This run uses the ASAP7 PDK with modified .lib files. The gates' delay, capacitance and power values were changed, so the results differ from those of the original ASAP7. The other PDK files (.lef, .gds, wire RC) are unchanged.

==> src/rtl/dbus_arbiter.sv <==
// dbus_arbiter: round-robin arbiter and two-phase bus sequencer.
// N_REQ requesters each post one read or write through a Req/Ack handshake.
// The winner owns the register bus for one SETUP/ACCESS/DONE sequence.
// Every output is registered.
module dbus_arbiter #(
    parameter int DATA_WIDTH = 8,
    parameter int ADDR_WIDTH = 8,
    parameter int N_REQ      = 2
) (
    input  logic                        Clk,
    input  logic                        Rst,
    input  logic [N_REQ-1:0]            Req,
    input  logic [N_REQ-1:0]            ReqWr,
    input  logic [N_REQ*ADDR_WIDTH-1:0] ReqAddr,
    input  logic [N_REQ*DATA_WIDTH-1:0] ReqData,
    output logic [N_REQ-1:0]            Ack,
    output logic [N_REQ-1:0]            Grant,
    output logic [DATA_WIDTH-1:0]       RdData,
    output logic [ADDR_WIDTH-1:0]       Addr,
    output logic [DATA_WIDTH-1:0]       Dout,
    input  logic [DATA_WIDTH-1:0]       Din,
    output logic                        Wr
);

    localparam int IDX_W = (N_REQ > 1) ? $clog2(N_REQ) : 1;
    localparam logic [IDX_W-1:0] LAST_RST = IDX_W'(N_REQ - 1);

    typedef enum logic [1:0] {
        IDLE   = 2'd0,
        SETUP  = 2'd1,
        ACCESS = 2'd2,
        DONE   = 2'd3
    } state_t;

    // Registered state and outputs
    state_t                r_state;
    logic [IDX_W-1:0]      r_last;
    logic [IDX_W-1:0]      r_win;
    logic                  r_wr;
    logic [N_REQ-1:0]      r_ack;
    logic [N_REQ-1:0]      r_grant;
    logic [DATA_WIDTH-1:0] r_rddata;
    logic [ADDR_WIDTH-1:0] r_addr;
    logic [DATA_WIDTH-1:0] r_dout;
    logic                  r_wrstb;

    // Arbitration results
    logic                  w_found;
    logic [IDX_W-1:0]      w_win;
    logic [IDX_W-1:0]      w_cand;
    logic [N_REQ-1:0]      w_win_oh;
    logic [ADDR_WIDTH-1:0] w_sel_addr;
    logic [DATA_WIDTH-1:0] w_sel_data;
    logic                  w_sel_wr;

    // Next-state values
    state_t                w_state_nxt;
    logic [IDX_W-1:0]      w_last_nxt;
    logic [IDX_W-1:0]      w_win_nxt;
    logic                  w_wr_nxt;
    logic [N_REQ-1:0]      w_ack_nxt;
    logic [N_REQ-1:0]      w_grant_nxt;
    logic [DATA_WIDTH-1:0] w_rddata_nxt;
    logic [ADDR_WIDTH-1:0] w_addr_nxt;
    logic [DATA_WIDTH-1:0] w_dout_nxt;
    logic                  w_wrstb_nxt;

    assign Ack    = r_ack;
    assign Grant  = r_grant;
    assign RdData = r_rddata;
    assign Addr   = r_addr;
    assign Dout   = r_dout;
    assign Wr     = r_wrstb;

    // Round-robin search: first active Req starting one past the last owner
    always_comb begin
        w_found = 1'b0;
        w_win   = '0;
        w_cand  = '0;
        for (int unsigned k = 1; k <= N_REQ; k++) begin
            w_cand = IDX_W'((32'(r_last) + k) % N_REQ);
            if (!w_found && Req[w_cand]) begin
                w_found = 1'b1;
                w_win   = w_cand;
            end
        end
    end

    // Select the winner's direction, address and data; build its one-hot grant
    always_comb begin
        w_sel_addr = '0;
        w_sel_data = '0;
        w_sel_wr   = 1'b0;
        w_win_oh   = '0;
        for (int unsigned i = 0; i < N_REQ; i++) begin
            if (w_win == IDX_W'(i)) begin
                w_sel_addr  = ReqAddr[i*ADDR_WIDTH +: ADDR_WIDTH];
                w_sel_data  = ReqData[i*DATA_WIDTH +: DATA_WIDTH];
                w_sel_wr    = ReqWr[i];
                w_win_oh[i] = 1'b1;
            end
        end
    end

    // Next state and next registered outputs; the bus defaults to all-zero
    always_comb begin
        w_state_nxt  = r_state;
        w_last_nxt   = r_last;
        w_win_nxt    = r_win;
        w_wr_nxt     = r_wr;
        w_grant_nxt  = r_grant;
        w_rddata_nxt = r_rddata;
        w_ack_nxt    = '0;
        w_addr_nxt   = '0;
        w_dout_nxt   = '0;
        w_wrstb_nxt  = 1'b0;

        case (r_state)
            IDLE: begin
                w_grant_nxt = '0;
                if (w_found) begin
                    w_state_nxt = SETUP;
                    w_grant_nxt = w_win_oh;
                    w_win_nxt   = w_win;
                    w_wr_nxt    = w_sel_wr;
                    w_addr_nxt  = w_sel_addr;
                    // Reads put zero on the write-data lines
                    w_dout_nxt  = w_sel_wr ? w_sel_data : '0;
                end
            end
            SETUP: begin
                w_state_nxt = ACCESS;
                w_addr_nxt  = r_addr;
                w_dout_nxt  = r_dout;
                w_wrstb_nxt = r_wr;
            end
            ACCESS: begin
                w_state_nxt = DONE;
                w_ack_nxt   = r_grant;
                if (!r_wr) begin
                    w_rddata_nxt = Din;
                end
            end
            DONE: begin
                w_state_nxt = IDLE;
                w_grant_nxt = '0;
                w_last_nxt  = r_win;
            end
            default: begin
                w_state_nxt = IDLE;
                w_grant_nxt = '0;
            end
        endcase
    end

    // State and output registers; reset aborts any transaction in flight
    always_ff @(posedge Clk) begin
        if (Rst) begin
            r_state  <= IDLE;
            r_last   <= LAST_RST;
            r_win    <= '0;
            r_wr     <= 1'b0;
            r_ack    <= '0;
            r_grant  <= '0;
            r_rddata <= '0;
            r_addr   <= '0;
            r_dout   <= '0;
            r_wrstb  <= 1'b0;
        end else begin
            r_state  <= w_state_nxt;
            r_last   <= w_last_nxt;
            r_win    <= w_win_nxt;
            r_wr     <= w_wr_nxt;
            r_ack    <= w_ack_nxt;
            r_grant  <= w_grant_nxt;
            r_rddata <= w_rddata_nxt;
            r_addr   <= w_addr_nxt;
            r_dout   <= w_dout_nxt;
            r_wrstb  <= w_wrstb_nxt;
        end
    end

endmodule
==> config.mk <==
export PLATFORM = asap7
export DESIGN_NAME = dbus_arbiter
export DESIGN_NICKNAME = d
export VERILOG_FILES = /design/src/rtl/dbus_arbiter.sv
export SDC_FILE = /design/constraint.sdc
export NUM_CORES = 1
export LEC_CHECK = 0
export ABC_AREA = 0
export BUFFER_PORTS_ARGS = -buffer_cell BUFx2_ASAP7_75t_R
export CAP_MARGIN = 20
export CORE_UTILIZATION = 38
export CORNER = WC
export DETAILED_ROUTE_END_ITERATION = 7
export GPL_TIMING_DRIVEN = 0
export PLACE_DENSITY = 0.71
export SLEW_MARGIN = 25
export SYNTH_ARGS = -nofsm -noshare
export SYNTH_HDL_FRONTEND = slang
export SYNTH_SLANG_ARGS = --single-unit
export WC_NLDM_LIB_FILES = /design/modified/asap7sc7p5t_AO_RVT_SS_nldm_211120.lib /design/modified/asap7sc7p5t_INVBUF_RVT_SS_nldm_220122.lib /design/modified/asap7sc7p5t_OA_RVT_SS_nldm_211120.lib /design/modified/asap7sc7p5t_SIMPLE_RVT_SS_nldm_211120.lib /design/modified/asap7sc7p5t_SEQ_RVT_SS_nldm_220123.lib
==> constraint.sdc <==
# times in ps, capacitances in fF
create_clock -name Clk -period 538 [get_ports Clk]
set_input_delay 80.7 -clock Clk [delete_from_list [all_inputs] [get_ports Clk]]
set_output_delay 80.7 -clock Clk [all_outputs]
set_load 5 [all_outputs]
==> asap7_excerpts/config.mk <==
# From asap7/config.mk (excerpt)
# The design's config.mk overrides what is set with ?=.
export DONT_USE_CELLS          = *x1p*_ASAP7* *xp*_ASAP7*
export DONT_USE_CELLS          += SDF* ICG*
export MIN_ROUTING_LAYER       ?= M2
export MIN_CLK_ROUTING_LAYER   ?= M4
export MAX_ROUTING_LAYER       ?= M7
==> asap7_excerpts/tech.lef <==
# From asap7/lef/asap7_tech_1x_201209.lef (excerpt)
LAYER M2
  TYPE ROUTING ;
  DIRECTION HORIZONTAL ;
  WIDTH 0.018 ;
  PITCH 0.045 0.036 ;
END M2
LAYER M3
  TYPE ROUTING ;
  DIRECTION VERTICAL ;
  PITCH 0.036 ;
  WIDTH 0.018 ;
END M3
LAYER M4
  TYPE ROUTING ;
  DIRECTION HORIZONTAL ;
  PITCH 0.048 ;
  WIDTH 0.024 ;
END M4
LAYER M5
  TYPE ROUTING ;
  DIRECTION VERTICAL ;
  PITCH 0.048 ;
  WIDTH 0.024 ;
END M5
LAYER M6
  TYPE ROUTING ;
  DIRECTION HORIZONTAL ;
  PITCH 0.064 ;
  WIDTH 0.032 ;
END M6
LAYER M7
  TYPE ROUTING ;
  DIRECTION VERTICAL ;
  PITCH 0.064 ;
  WIDTH 0.032 ;
  TYPE ROUTING ;
  DIRECTION VERTICAL ;
END M7
# From asap7/lef/asap7sc7p5t_28_R_1x_220121a.lef (excerpt)
SITE asap7sc7p5t
  CLASS CORE ;
  SIZE 0.054 BY 0.270 ;
END asap7sc7p5t
==> asap7_excerpts/setRC.tcl <==
# From asap7/setRC.tcl (excerpt)
# Resistance in kohm and capacitance in fF, per um of wire. Final timing uses extracted values instead.
set_layer_rc -layer M2 -resistance 4.62311E-02 -capacitance 1.84542E-01
set_layer_rc -layer M3 -resistance 3.63251E-02 -capacitance 1.53955E-01
set_layer_rc -layer M4 -resistance 2.03083E-02 -capacitance 1.89434E-01
set_layer_rc -layer M5 -resistance 1.93005E-02 -capacitance 1.71593E-01
set_layer_rc -layer M6 -resistance 1.18619E-02 -capacitance 1.76146E-01
set_layer_rc -layer M7 -resistance 1.25311E-02 -capacitance 1.47030E-01
set_wire_rc -signal -resistance 3.23151E-02 -capacitance 1.73323E-01
set_wire_rc -clock -resistance 5.13971E-02 -capacitance 1.44549E-01
==> asap7_excerpts/modified/cells.lib <==
/* Modified .lib (not the original ASAP7 values) */
/* Excerpt of the modified library that the flow read. It holds, for a selection of cell families,
   the type with the most instances after synthesis of run 1. Some cells of the worst setup path
   after layout of run 1 are included. Delay tables are given for some arcs of that path, cut to the
   rows and columns near its slews and loads. Where several tables fit an arc's edges, the slowest
   sets its delay; tables that set no delay on this path are left out. Further tables are examples,
   with their first few index points only. All files have the units and conditions of the first.
   Other cells, attributes and tables are omitted. */
/* /design/modified/asap7sc7p5t_AO_RVT_SS_nldm_211120.lib (modified) */
library (asap7sc7p5t_AO_RVT_SS_nldm_211120) {
  delay_model : table_lookup;
  capacitive_load_unit (1,ff);
  leakage_power_unit : "1pW";
  time_unit : "1ps";
  voltage_unit : "1V";
  nom_voltage : 0.63;
  lu_table_template (delay_template_7x7_x1) {
    variable_1 : input_net_transition;
    variable_2 : total_output_net_capacitance;
  }
  power_lut_template (power_template_7x7_x1) {
    variable_1 : input_transition_time;
    variable_2 : total_output_net_capacitance;
  }
  cell (AO22x2_ASAP7_75t_R) {
    area : 0.1458;
    leakage_power () {
      value : 5743.73;
    }
    pin (Y) {
      direction : output;
      function : "(A1 * A2) + (B1 * B2)";
      max_capacitance : 92.16;
      timing () {
        related_pin : "B1";
        timing_sense : positive_unate;
        timing_type : combinational;
        when : "(!A1 * A2 * B2)";
        cell_rise (delay_template_7x7_x1) {
          index_1 ("40, 80");
          index_2 ("1.44, 2.88, 5.76");
          values ( \
            "73.8104, 84.8974, 104.1", \
            "88.6474, 100.069, 119.623" \
          );
        }
      }
      internal_power () {
        related_pin : "B2";
        when : "(!A1 * !A2 * B1)";
        rise_power (power_template_7x7_x1) {
          index_1 ("5, 10, 20");
          index_2 ("1.44, 2.88");
          values ( \
            "0.0827557, 0.0864051", \
            "0.0815579, 0.084891", \
            "0.0793092, 0.0823372" \
          );
        }
      }
    }
    pin (A1) {
      direction : input;
      capacitance : 0.710959;
    }
    pin (A2) {
      direction : input;
      capacitance : 0.78035;
    }
    pin (B1) {
      direction : input;
      capacitance : 0.761519;
    }
    pin (B2) {
      direction : input;
      capacitance : 0.820702;
    }
  }
}
/* /design/modified/asap7sc7p5t_INVBUF_RVT_SS_nldm_220122.lib (modified) */
library (asap7sc7p5t_INVBUF_RVT_SS_nldm_211120) {
  lu_table_template (delay_template_7x7_x1) {
    variable_1 : input_net_transition;
    variable_2 : total_output_net_capacitance;
  }
  cell (BUFx4f_ASAP7_75t_R) {
    area : 0.11664;
    pin (Y) {
      direction : output;
      function : "A";
      max_capacitance : 184.32;
      timing () {
        related_pin : "A";
        timing_sense : positive_unate;
        timing_type : combinational;
        cell_rise (delay_template_7x7_x1) {
          index_1 ("10, 20, 40");
          index_2 ("5.76, 11.52");
          values ( \
            "32.6483, 43.0893", \
            "36.7214, 47.0708", \
            "43.9406, 54.279" \
          );
        }
      }
    }
    pin (A) {
      direction : input;
      capacitance : 1.10988;
    }
  }
  cell (BUFx6f_ASAP7_75t_R) {
    area : 0.1458;
    leakage_power () {
      value : 8939.18;
    }
    pin (Y) {
      direction : output;
      function : "A";
      max_capacitance : 184.32;
    }
    pin (A) {
      direction : input;
      capacitance : 1.30951;
    }
  }
  cell (INVx1_ASAP7_75t_R) {
    area : 0.04374;
    leakage_power () {
      value : 1520.39;
    }
    pin (Y) {
      direction : output;
      function : "!A";
      max_capacitance : 46.08;
      timing () {
        related_pin : "A";
        timing_sense : negative_unate;
        timing_type : combinational;
        cell_rise (delay_template_7x7_x1) {
          index_1 ("5, 10");
          index_2 ("0.72, 1.44");
          values ( \
            "17.5868, 25.8832", \
            "20.7187, 29.0724" \
          );
        }
      }
    }
    pin (A) {
      direction : input;
      capacitance : 0.567191;
    }
  }
}
/* /design/modified/asap7sc7p5t_OA_RVT_SS_nldm_211120.lib (modified) */
library (asap7sc7p5t_OA_RVT_SS_nldm_211120) {
  lu_table_template (delay_template_7x7_x1) {
    variable_1 : input_net_transition;
    variable_2 : total_output_net_capacitance;
  }
  power_lut_template (power_template_7x7_x1) {
    variable_1 : input_transition_time;
    variable_2 : total_output_net_capacitance;
  }
  cell (OA211x2_ASAP7_75t_R) {
    area : 0.11664;
    leakage_power () {
      value : 2356.96;
    }
    pin (Y) {
      direction : output;
      function : "(A1 * B * C) + (A2 * B * C)";
      max_capacitance : 92.16;
      internal_power () {
        related_pin : "C";
        when : "(!A1 * A2 * B)";
        rise_power (power_template_7x7_x1) {
          index_1 ("5, 10");
          index_2 ("1.44, 2.88");
          values ( \
            "0.108153, 0.110987", \
            "0.107644, 0.110487" \
          );
        }
      }
    }
    pin (A1) {
      direction : input;
      capacitance : 0.488719;
    }
    pin (A2) {
      direction : input;
      capacitance : 0.519915;
    }
    pin (B) {
      direction : input;
      capacitance : 0.394137;
    }
    pin (C) {
      direction : input;
      capacitance : 0.405168;
    }
  }
  cell (OA21x2_ASAP7_75t_R) {
    area : 0.10206;
    pin (Y) {
      direction : output;
      function : "(A1 * B) + (A2 * B)";
      max_capacitance : 92.16;
      timing () {
        related_pin : "B";
        timing_sense : positive_unate;
        timing_type : combinational;
        when : "(A1 * !A2)";
        cell_rise (delay_template_7x7_x1) {
          index_1 ("20, 40");
          index_2 ("2.88, 5.76, 11.52");
          values ( \
            "48.8278, 60.8871, 83.4592", \
            "54.7137, 66.7709, 89.3244" \
          );
        }
      }
    }
    pin (A1) {
      direction : input;
      capacitance : 0.554045;
    }
    pin (A2) {
      direction : input;
      capacitance : 0.586358;
    }
    pin (B) {
      direction : input;
      capacitance : 0.574137;
    }
  }
}
/* /design/modified/asap7sc7p5t_SIMPLE_RVT_SS_nldm_211120.lib (modified) */
library (asap7sc7p5t_SIMPLE_RVT_SS_nldm_211120) {
  lu_table_template (delay_template_7x7_x1) {
    variable_1 : input_net_transition;
    variable_2 : total_output_net_capacitance;
  }
  cell (AND3x1_ASAP7_75t_R) {
    area : 0.08748;
    leakage_power () {
      value : 2940.21;
    }
    pin (Y) {
      direction : output;
      function : "(A * B * C)";
      max_capacitance : 46.08;
    }
    pin (A) {
      direction : input;
      capacitance : 0.598048;
    }
    pin (B) {
      direction : input;
      capacitance : 0.557135;
    }
    pin (C) {
      direction : input;
      capacitance : 0.556274;
    }
  }
  cell (AND3x4_ASAP7_75t_R) {
    area : 0.20412;
    pin (Y) {
      direction : output;
      function : "(A * B * C)";
      max_capacitance : 184.32;
      timing () {
        related_pin : "A";
        timing_sense : positive_unate;
        timing_type : combinational;
        cell_rise (delay_template_7x7_x1) {
          index_1 ("40, 80");
          index_2 ("2.88, 5.76");
          values ( \
            "91.6137, 104.48", \
            "111.202, 124.108" \
          );
        }
      }
    }
    pin (A) {
      direction : input;
      capacitance : 1.01332;
    }
    pin (B) {
      direction : input;
      capacitance : 0.967528;
    }
    pin (C) {
      direction : input;
      capacitance : 1.00226;
    }
  }
  cell (NAND2x1_ASAP7_75t_R) {
    area : 0.08748;
    leakage_power () {
      value : 1172.88;
    }
    pin (Y) {
      direction : output;
      function : "(!A) + (!B)";
      max_capacitance : 46.08;
      timing () {
        related_pin : "A";
        timing_sense : negative_unate;
        timing_type : combinational;
        cell_rise (delay_template_7x7_x1) {
          index_1 ("5, 10, 20");
          index_2 ("0.72, 1.44");
          values ( \
            "25.8145, 33.9999", \
            "28.65, 36.9057", \
            "34.751, 42.9566" \
          );
        }
      }
    }
    pin (A) {
      direction : input;
      capacitance : 1.33185;
    }
    pin (B) {
      direction : input;
      capacitance : 1.3312;
    }
  }
  cell (NOR2x1_ASAP7_75t_R) {
    area : 0.08748;
    leakage_power () {
      value : 2678.01;
    }
    pin (Y) {
      direction : output;
      function : "(!A * !B)";
      max_capacitance : 46.08;
      timing () {
        related_pin : "A";
        timing_sense : negative_unate;
        timing_type : combinational;
        cell_rise (delay_template_7x7_x1) {
          index_1 ("5, 10, 20");
          index_2 ("0.72, 1.44, 2.88");
          values ( \
            "21.0565, 28.0781, 41.9682", \
            "23.521, 30.5947, 44.5418", \
            "27.7873, 34.9139, 48.9459" \
          );
        }
      }
    }
    pin (A) {
      direction : input;
      capacitance : 1.00602;
    }
    pin (B) {
      direction : input;
      capacitance : 1.02255;
    }
  }
  cell (OR3x1_ASAP7_75t_R) {
    area : 0.08748;
    leakage_power () {
      value : 2307.34;
    }
    pin (Y) {
      direction : output;
      function : "(A) + (B) + (C)";
      max_capacitance : 46.08;
      timing () {
        related_pin : "A";
        timing_sense : positive_unate;
        timing_type : combinational;
        cell_rise (delay_template_7x7_x1) {
          index_1 ("5, 10");
          index_2 ("0.72, 1.44");
          values ( \
            "22.3309, 27.9881", \
            "24.3554, 30.0404" \
          );
        }
      }
    }
    pin (A) {
      direction : input;
      capacitance : 0.571146;
    }
    pin (B) {
      direction : input;
      capacitance : 0.531339;
    }
    pin (C) {
      direction : input;
      capacitance : 0.531881;
    }
  }
  cell (XNOR2x2_ASAP7_75t_R) {
    area : 0.16038;
    leakage_power () {
      value : 6822.32;
    }
    pin (Y) {
      direction : output;
      function : "(A * B) + (!A * !B)";
      max_capacitance : 92.16;
      timing () {
        related_pin : "A";
        timing_sense : positive_unate;
        timing_type : combinational;
        when : "B";
        cell_rise (delay_template_7x7_x1) {
          index_1 ("5, 10");
          index_2 ("1.44, 2.88");
          values ( \
            "39.3156, 46.5713", \
            "40.9472, 48.2055" \
          );
        }
      }
    }
    pin (A) {
      direction : input;
      capacitance : 0.965344;
    }
    pin (B) {
      direction : input;
      capacitance : 0.918906;
    }
  }
}
/* /design/modified/asap7sc7p5t_SEQ_RVT_SS_nldm_220123.lib (modified) */
library (asap7sc7p5t_SEQ_RVT_SS_nldm_220123) {
  lu_table_template (delay_template_7x7) {
    variable_1 : input_net_transition;
    variable_2 : total_output_net_capacitance;
  }
  power_lut_template (passive_power_template_7x1) {
    variable_1 : input_transition_time;
  }
  cell (DFFHQNx1_ASAP7_75t_R) {
    area : 0.2916;
    leakage_power () {
      value : 4344.57;
    }
    pin (QN) {
      direction : output;
      function : "IQN";
      max_capacitance : 46.08;
      timing () {
        related_pin : "CLK";
        timing_sense : non_unate;
        timing_type : rising_edge;
        cell_rise (delay_template_7x7) {
          index_1 ("20, 40, 80");
          index_2 ("0.72, 1.44");
          values ( \
            "125.703, 138.6", \
            "137.193, 150.089", \
            "154.652, 167.597" \
          );
        }
      }
    }
    pin (CLK) {
      direction : input;
      capacitance : 0.647625;
      internal_power () {
        when : "(!D * !QN)";
        fall_power (passive_power_template_7x1) {
          index_1 ("5, 10, 20");
          values ( \
            "0.442276, 0.440215, 0.4362" \
          );
        }
      }
    }
    pin (D) {
      direction : input;
      capacitance : 0.760853;
    }
    ff (IQN,IQNN) {
      clocked_on : "CLK";
      next_state : "!D";
    }
  }
}
(results with the modified .lib)
# Cells and area after synthesis of run 1, for the excerpt's cell types
[synth_cells_by_type]
columns = ["cell_type", "count", "area_um2"]
rows = [
  ["DFFHQNx1", 34, 9.914],
  ["INVx1", 31, 1.356],
  ["OA211x2", 18, 2.100],
  ["AO22x2", 16, 2.333],
  ["NAND2x1", 9, 0.787],
  ["NOR2x1", 4, 0.350],
  ["BUFx6f", 3, 0.437],
  ["OA21x2", 3, 0.306],
  ["AND3x1", 3, 0.262],
  ["OR3x1", 3, 0.262],
  ["AND3x4", 2, 0.408],
  ["XNOR2x2", 1, 0.160],
  ["BUFx4f", 1, 0.117],
  ["types not in the excerpt (11)", 36, 3.470],
  ["all cells", 164, 22.264],
]

# Worst setup path after layout of run 1, arc by arc
# Extracted parasitics: loads include the wires, and delays are computed at the effective capacitance, not at the whole load.
[layout_launch]
path_kind = "register -> register"
launch_clk_at_ps = 90.7
[layout_arcs]
columns = ["cell_type", "arc", "edges", "wire_delay_in_ps", "in_slew_ps", "fanout", "load_fF", "cell_delay_ps"]
rows = [
  ["DFFHQNx1", "CLK->QN", "rise->rise", 0.0, 66.4, 1, 0.70, 148.3],
  ["BUFx3", "A->Y", "rise->rise", 0.0, 45.7, 7, 5.46, 48.2],
  ["OA21x2", "B->Y", "rise->rise", 1.0, 36.1, 5, 5.27, 63.2],
  ["AND3x4", "A->Y", "rise->rise", 0.8, 55.7, 2, 2.00, 95.4],
  ["BUFx4f", "A->Y", "rise->rise", 0.2, 38.2, 10, 9.05, 48.6],
  ["AO22x2", "B1->Y", "rise->rise", 0.6, 43.0, 1, 1.08, 72.1],
]
[layout_capture]
arrival_time_ps = 569.3
required_ps = 597.7
path_slack_ps = 28.4

(results with the modified .lib)
==> results of run 1 <==
## cell families (layout without fill, tap and decap cells)
kind of cell | after synthesis | after routing
xor+xnor | 1 | 1
simple gates | 24 | 24
buf+inv | 45 | 129
flops | 34 | 34
compound gates | 60 | 60
## through the flow
stage	power, uW	hold WS [ps]	instances
after floorplan	95.95	71.55	164
after global placement	104.7	136.3	293
after detailed placement	104.8	137.3	293
after CTS	138.9	10.77	304
after global routing	142.6	5.826	304
final	137.8	14.23	304
## per-layer routing
metal  global-route usage [%]  routed length (um)  vias up
M7                          0                   0        -
M6                          0                   0        0
M5                      2.886                  40        0
M4                      3.855                  60       46
M3                      11.56                 188      121
M2                      12.91                 170      856
M1                          -                   -      730
## flip-flops by register name (all words and copies together) (netlist names)
signal   count
Ack          2
Wr           1
r_wr         1
r_last       1
Addr         8
r_state      2
Dout         8
Grant        2
RdData       8
r_win        1
## final cells by class
| class | instances | area, um2 | share of cell area [%] |
|---|---|---|---|
| clock inverters | 1 | 0.08748 | 0.2890 |
| flip-flops and latches | 34 | 9.914 | 32.76 |
| repair buffers | 77 | 5.730 | 18.93 |
| inverters | 34 | 1.604 | 5.299 |
| clock buffers | 7 | 0.6269 | 2.071 |
| well taps | 56 | 1.633 | 5.395 |
| plain buffers | 10 | 1.079 | 3.565 |
| multi-input cells | 85 | 9.594 | 31.70 |
## synthesized netlist by cell type
library cell	instances
AND2x2	1
AND3x1	3
AND3x4	2
AO21x1	11
AO22x2	16
AO32x1	8
AOI21x1	2
BUFx2	3
BUFx3	3
BUFx4f	1
BUFx5	1
BUFx6f	3
DFFHQNx1	34
INVx1	31
INVx3	1
INVx4	2
NAND2x1	9
NOR2x1	4
OA211x2	18
OA21x2	3
OAI21x1	2
OR2x2	2
OR3x1	3
XNOR2x2	1
## report_power, final
group	switching [uW]	total (uW)	internal (uW)	leakage, uW
Clock	25.4	35.0	9.66	0.0183
Combinational	22.9	36.0	12.5	0.491
Sequential	2.32	66.8	64.3	0.125
## final timing paths
check                           startpoint    endpoint  slack (ps)  cells after the start
worst max-delay path            r_state[1]     Dout[6]          28                      5
worst min-delay path                   Rst  r_state[1]          14                      2
worst max register to register  r_state[1]     Dout[6]          28                      5
worst min register to register    Grant[1]      Ack[1]         154                      1
## critical path: stages, from the launching register on
cell and delay (ps):
DFFHQNx1 148, BUFx3 48, OA21x2 63, AND3x4 95, BUFx4f 49, AO22x2 72
## repair_timing
item | in CTS | in global routing
pin swaps | 3 | 0
gates resized for setup | 0 | 1
setup endpoints to repair | 13 | 7
endpoints found under the hold margin | 0 | 0
setup buffers | 4 | 0
gates cloned | 0 | 0
==> impl_metrics.toml, run 1 <==
[sta]
relSlewSlack_pct = 67.43
timing.final.crit_period_ps = 509.6
rsz0062_at_grt = "false"
timing.final.crit_share_pct = 94.72
fmax_mhz = 1962
timing.final.max_slew_violations = 0
tightestPinTransition_ps = 104.2
final-setup-viol-count = 0
finalSetupTns_ps = 0
timing.final.hold_violations = 0
worst_clock_skew_ps = 9.543
final.setup.worst_slack_ps = 28.38

[logic_synthesis]
synth-simple-area-share_pct = 10.48
postSynthCellCount = 164
synth_fa_ha_area_share_pct = 0
ys_ff_latch = 34
synth_compound_gate_area_share_pct = 31.89
ys_top_cells_by_area = "DFFHQNx1 45%, AO22x2 10%, OA211x2 9.4%"
combinational_family_with_the_most_area_after_synthesis = "compound AO/OA/AOI/OAI gates"
synthesis.nets = 210
netlist.area_leader.share_pct = 44.53
synth.yosys.warnings = 1
synth-seq-area-share_pct = 44.53
synth_xor_xnor_area_share_pct = 0.7204
cell_accounting_for_the_most_synthesized_area = "DFFHQNx1"
syn-mean-instance-area_um2 = 0.1358
synthesis.area_um2 = 22.26
synth.distinct_cells = 24

[final_layout]
post-route-cell-area_um2 = 30.27
layout.cells.most_common = "BUFx2"
antennaDiodeCount = 0
design.final.nets = 293
finalCoreUtilization_pct = 52.58
layout.cells.most_common_list = "80 x BUFx2, 34 x DFFHQNx1, 31 x INVx1"
drive_gt1_share_pct = 56.85
flow.area_growth_from_synthesis_pct = 35.95
nFillCells = 308

[power_and_ir_drop]
power_leakage_uw = 0.6352
peak_vdd_ir_mv = 1.451
power-per-cell-area_nw_per_um2 = 4552

[detailed_routing]
detailedRoute.firstPassIterationCount = 2
drc = 0
antenna_violating_nets_post_route = 0
routed_wire_length_per_instance_um = 1.510
num_vias = 1753
drt_first_iter_violations = 54
viasPerCell = 5.766
wl_um = 459

[critical_path]
cp_data_arrival_time_ps = 569
critPathMaxFanout = 10
path_class = "flip-flop to flip-flop"
worstSetupStartpointType = "flip-flop"
kind_of_end_point_of_the_critical_path = "flip-flop"
required_ps = 598

[cts]
cts_max_path_buffers = 2
holdBufCountCts = 0
cts.htree.levels = 2
ctsRootBufferMaster = "BUFx2"
clock_tree_from_tritoncts = "built"
cts_num_sinks = 34
clk_pin_slew_worst_paths_ps = 66
number_of_buffers_created_by_cts = 5
worstSkewPairLatency_ps = 92

[job]
max_cap_viol_count = 0

[global_routing]
grt_start_max_net_pins = 17
grt_overflow_total = 0
grt_use_total_pct = 6.324
grt_first_pass_wirelength_um = 730
first_global_vias = 1736

[placed_design]
final_gp_congestion = 0.5275
dp_worst_setup_slack_ps = -30.88
port_buffers = 73
dpl_cell_area_um2 = 29.22
post-dp-hpwl_um = 366.3

[worst_hold_path]
holdCritPathClass = "input port to flip-flop"

[floorplan]
dieWidth_um = 9.654
ioPinCount = 75
start_util_pct = 38.68
design.core.area_um2 = 57.56
design.die.area_um2 = 93.20
floorplan.rows = 28
chipHeight_um = 9.654

[outcome]
result_of_the_run = "complete, no violations"
Power figures use the tool's default switching activity.
==> inputs of run 2 (changes only) <==
BUFFER_PORTS_ARGS = -buffer_cell BUFx4_ASAP7_75t_R   (was -buffer_cell BUFx2_ASAP7_75t_R)
(results with the modified .lib)
==> run 2 against run 1 <==
Effect of this change:
- power is 2.7% higher
- via count is 2.4% higher
- maximum frequency is 0.21% lower
- sequential share of layout area is 2.4 points lower
- non-clock buffer count is 4 higher
- clock skew hardly changed
- largest cell class unchanged
- highest routed layer unchanged
==> impl_metrics.toml, run 2 (synthesis gave the netlist of run 1 again) <==
[critical_path]
cp_data_arrival_time_ps = 570
number_of_cells_on_the_worst_reg_to_reg_path = 5
critical_path_destination = "Dout[5]"
required_ps = 598
critPathMaxFanout = 9
worstSetupStartpointType = "flip-flop"
crit_path_start = "r_state[0]"
critical_path.reg2reg.startpoint = "r_state[0]"
reg2reg_setup_slack_ps = 27
kind_of_end_point_of_the_critical_path = "flip-flop"
path_class = "flip-flop to flip-flop"
worstReg2RegEnd = "Dout[5]"

[power_and_ir_drop]
peak_vdd_ir_mv = 1.152
power_leakage_uw = 0.7655
power-per-cell-area_nw_per_um2 = 4327

[final_layout]
finalCoreUtilization_pct = 56.79
flow.area_growth_from_synthesis_pct = 46.82
drive_gt1_share_pct = 57.54
antennaDiodeCount = 0
design.final.nets = 297
layout.cells.most_common_list = "73 x BUFx4, 34 x DFFHQNx1, 31 x INVx1"
layout.cells.most_common = "BUFx4"

[detailed_routing]
detailedRoute.firstPassIterationCount = 3
wl_um = 475
viasPerCell = 5.828
routed_wire_length_per_instance_um = 1.542
antenna_violating_nets_post_route = 0
drc = 0
num_vias = 1795
drt_first_iter_violations = 18

[global_routing]
grt_first_pass_wirelength_um = 754
grt_use_total_pct = 6.507
grt_start_max_net_pins = 17
grt_overflow_total = 0
first_global_vias = 1729

[sta]
timing.final.max_slew_violations = 0
fmax_mhz = 1958
finalSetupTns_ps = 0
final-setup-viol-count = 0
timing.final.crit_period_ps = 510.7
relSlewSlack_pct = 69.33
rsz0062_at_grt = "false"
tightestPinTransition_ps = 98.16
timing.final.crit_share_pct = 94.92
worst_clock_skew_ps = 9.545
timing.final.hold_violations = 0

[worst_hold_path]
holdCritPathClass = "input port to flip-flop"
hold_start = "Din[7]"

[floorplan]
design.core.area_um2 = 57.56
design.die.area_um2 = 93.20
chipHeight_um = 9.654
ioPinCount = 75
dieWidth_um = 9.654
start_util_pct = 38.68
floorplan.rows = 28

[cts]
cts.htree.levels = 2
clk_pin_slew_worst_paths_ps = 70
worstSkewPairLatency_ps = 92
clock_tree_from_tritoncts = "built"
cts_max_path_buffers = 2
cts_num_sinks = 34
number_of_buffers_created_by_cts = 5
ctsRootBufferMaster = "BUFx2"

[placed_design]
port_buffers = 73
post-dp-hpwl_um = 377.3
final_gp_congestion = 0.5275

[outcome]
result_of_the_run = "complete, no violations"

[job]
max_cap_viol_count = 0
## run 2: changes by cell type in the layout (fill, tap and decap cells not counted)
cell   change
BUFx2     -69
BUFx4     +73
## run 2: routing by layer
metal	global-route usage [%]	vias up	wire, um
M7	0	-	0
M6	0	0	0
M5	2.460	0	32
M4	4.626	43	62
M3	11.98	114	205
M2	13.02	900	175
M1	-	738	-
## run 2: repair_timing
item,in CTS,in global routing
pin swaps,2,1
setup buffers,5,2
endpoints found under the hold margin,0,1
hold buffers,0,1
endpoints found under the setup margin,19,15
gates resized for setup,0,1
## run 2: cell type report
cell class | instances | area, um2
Timing Repair Buffer | 81 | 8.150
Sequential cell | 34 | 9.914
Inverter | 34 | 1.604
Multi-Input combinational cell | 85 | 9.594
Clock buffer | 7 | 0.6269
Clock inverter | 1 | 0.08748
Tap cell | 56 | 1.633
Fill cell | 311 | 24.87
Buffer | 10 | 1.079
## run 2: per-stage QoR
step	std cells	total power [uW]	setup WS, ps	cell area (um2)	hold slack [ps]
finish	308	141.5	27.33	32.69	28.77
global placement	293	107.7	-32.09	31.35	130.5
CTS	305	142.1	4.170	32.46	3.983
floorplan	164	95.95	2.961	22.26	71.55
global route	308	146.0	11.63	32.69	22.01
detailed placement	293	107.8	-31.44	31.35	131.1
## run 2: worst min-delay path by stage
stage	cells past startpoint	end	slack, ps
finish	2	RdData[7]	29
global route	2	RdData[7]	22
CTS	2	r_state[1]	4
detailed placement	2	Grant[1]	131
global placement	2	Grant[1]	130
floorplan	1	Grant[1]	72
## run 2: worst max-delay path, cell delays in order (launching register included)
cell and delay (ps):
DFFHQNx1 162, BUFx6f 53, INVx3 34, AND3x4 85, BUFx2 56, AO22x2 88
## run 2: where the power goes
group | internal [uW] | switching [uW] | leakage (uW) | total [uW]
Sequential | 64.3 | 2.31 | 0.125 | 66.8
Combinational | 15.7 | 23.1 | 0.622 | 39.5
Clock | 9.67 | 25.6 | 0.0183 | 35.2
==> inputs of run 3 (changes only) <==
SLEW_MARGIN = 0   (was 25)
clock period = 440 ps   (was 538 ps; I/O delays follow)
(results with the modified .lib)
==> run 3 against run 2 <==
Effect of this change:
- the flow now finishes with violations (negative setup slack)
- global-route usage up 0.32 points
- die area unchanged
- final cell count up 8.8%
- worst setup slack worse by 76 ps
- clock power up 10%
- power up 28%
- sequential power up 22%
- wire length up 8.8%
- core utilization up 6.7 points
- combinational power up 54%
- cell area up 12%
- clock-buffer cell count down 2
- largest cell class is now buffers
- largest power group unchanged
==> impl_metrics.toml, run 3 (synthesis gave the netlist of run 1 again) <==
[critical_path]
critPathMaxFanout = 3
kind_of_end_point_of_the_critical_path = "flip-flop"
cp_data_arrival_time_ps = 547
required_ps = 499
timing.critical_path.max_delay_family = "compound AO/OA/AOI/OAI gates"
cp_num_buf_inv = 2
crit_top_cell = "BUFx3"
worstSetupStartpointType = "flip-flop"
max_stage_delay_ps = 162
crit_path_top_delay_cell = "DFFHQNx1"
critical_path.cell_chain = "BUFx3 -> OAI21x1 -> BUFx3 -> AO32x1 -> AO22x2"
reg2reg_setup_slack_ps = -49
path_class = "flip-flop to flip-flop"

[sta]
final.setup.worst_slack_ps = -48.62
timing.final.max_slew_violations = 0
finalSetupTns_ps = -1039
worst_clock_skew_ps = 9.194
tightestPinTransition_ps = 114.6
fmax_mhz = 2047
rsz0062_at_grt = "true"
relSlewSlack_pct = 64.18
timing.final.crit_period_ps = 488.6
timing.final.crit_share_pct = 111.1
timing.final.hold_violations = 0
final-setup-viol-count = 29

[global_routing]
grt_use_total_pct = 6.827
grt_util_m2_pct = 12.98
first_global_vias = 1951
grt_start_max_net_pins = 11
grt_first_pass_wirelength_um = 792
grt_util_m4_pct = 4.444
global_route.peak_usage_layer = "M3"
grt_overflow_total = 0
groute.layer.m3.usage_pct = 13.09

[detailed_routing]
m2Wirelength_um = 183
drc = 0
drt_first_iter_violations = 38
m3_routed_length_um = 230
viasPerCell = 5.782
detailedRoute.firstPassIterationCount = 3
wl_m4_um = 67
num_vias = 1937
wl_um = 517
routed_wire_length_per_instance_um = 1.543
antenna_violating_nets_post_route = 0

[outcome]
violations = "negative setup slack"
result_of_the_run = "finished with violations"

[placed_design]
dpl_cell_area_um2 = 31.77
dp_worst_setup_slack_ps = -118.1
port_buffers = 73
final_gp_congestion = 0.5438
total_placed_cells_including_tap_cells = 293
post-dp-hpwl_um = 365.2

[final_layout]
drive_gt1_share_pct = 66.31
layout.cells.most_common_list = "69 x BUFx4, 34 x DFFHQNx1, 26 x INVx1"
post_layout_nonfiller_instances = 335
antennaDiodeCount = 0
layout.cells.most_common = "BUFx4"
design.final.nets = 325
post-route-cell-area_um2 = 36.54
flow.area_growth_from_synthesis_pct = 64.11
finalCoreUtilization_pct = 63.48

[power_and_ir_drop]
cell_internal_pwr_uw = 112.3
p_sw_uw = 67.77
power-per-cell-area_nw_per_um2 = 4954
peak_vdd_ir_mv = 1.336
power_leakage_uw = 0.9274
sequential_group_share_of_total_power_pct = 45.0
combinationalPowerShare_pct = 33.6
pwr-share-clk_pct = 21.4
sw_frac_of_total_pct = 37.44

[cts]
number_of_buffers_created_by_cts = 5
ctsRootBufferMaster = "BUFx2"
clock_tree_from_tritoncts = "built"
cts.htree.levels = 2
cts_num_sinks = 34
clk_pin_slew_worst_paths_ps = 70
worstSkewPairLatency_ps = 92
cts_max_path_buffers = 2

[floorplan]
start_util_pct = 38.68
design.die.area_um2 = 93.20
design.core.area_um2 = 57.56
floorplan.rows = 28
dieWidth_um = 9.654
ioPinCount = 75
chipHeight_um = 9.654

[job]
max_cap_viol_count = 0

[worst_hold_path]
holdCritPathClass = "input port to flip-flop"
[run 3: changes by cell type in the layout (fill, tap and decap cells not counted), moves of 4 or more]
cell and change:
BUFx2 +11, BUFx6f +11, NAND2x1 -8, NAND2x2 +8
INVx1 -5, INVx2 +5, BUFx4 -4
[run 3: per-stage QoR]
stage	hold slack (ps)	power, uW
3_5_place_dp	116.3	132.8
4_1_cts	11.75	176.9
6_report	13.49	181.0
2_1_floorplan	56.85	118.5
5_1_grt	2.396	186.8
3_3_place_gp	115.5	132.7
[run 3: timing repair]
| action | CTS | global route |
|---|---|---|
| endpoints found under the hold margin | 3 | 0 |
| pin swaps | 16 | 16 |
| setup buffers | 26 | 8 |
| hold buffers | 1 | 0 |
| gates resized for setup | 19 | 24 |
| cloned | 1 | 1 |
| setup endpoints to repair | 40 | 39 |
[run 3: power by group through the flow]
stage / logic (uW) / clock network, uW / registers [uW]
2_1_floorplan: 33.7 / 0 / 84.8
3_3_place_gp: 47.6 / 0 / 85.1
3_5_place_dp: 47.7 / 0 / 85.1
4_1_cts: 56.2 / 39.4 / 81.3
5_1_grt: 63.4 / 41.6 / 81.8
6_report: 60.8 / 38.8 / 81.4
[run 3: routing by layer]
metal / share of wire, % / vias up
M1: - / 793
M2: 35 / 973
M3: 44 / 130
M4: 13 / 41
M5: 6.8 / 0
M6: 0 / 0
M7: 0 / -
[run 3: path summary, 6_finish.rpt]
path              startpoint   endpoint  cells after the start
setup / recovery      r_last    Dout[6]                      5
hold / removal        Din[5]  RdData[5]                      2
setup reg to reg      r_last    Dout[6]                      5
hold reg to reg     Grant[0]     Ack[0]                      2
[run 3: final cells by class]
type	count	area, um2
sequential	34	9.914
clock inverter	2	0.1750
tap	56	1.633
timing repair buffer	108	11.14
multi-input combinational	85	10.12
fill	324	21.02
clock buffer	5	0.3645
buffer	11	1.487
inverter	34	1.706
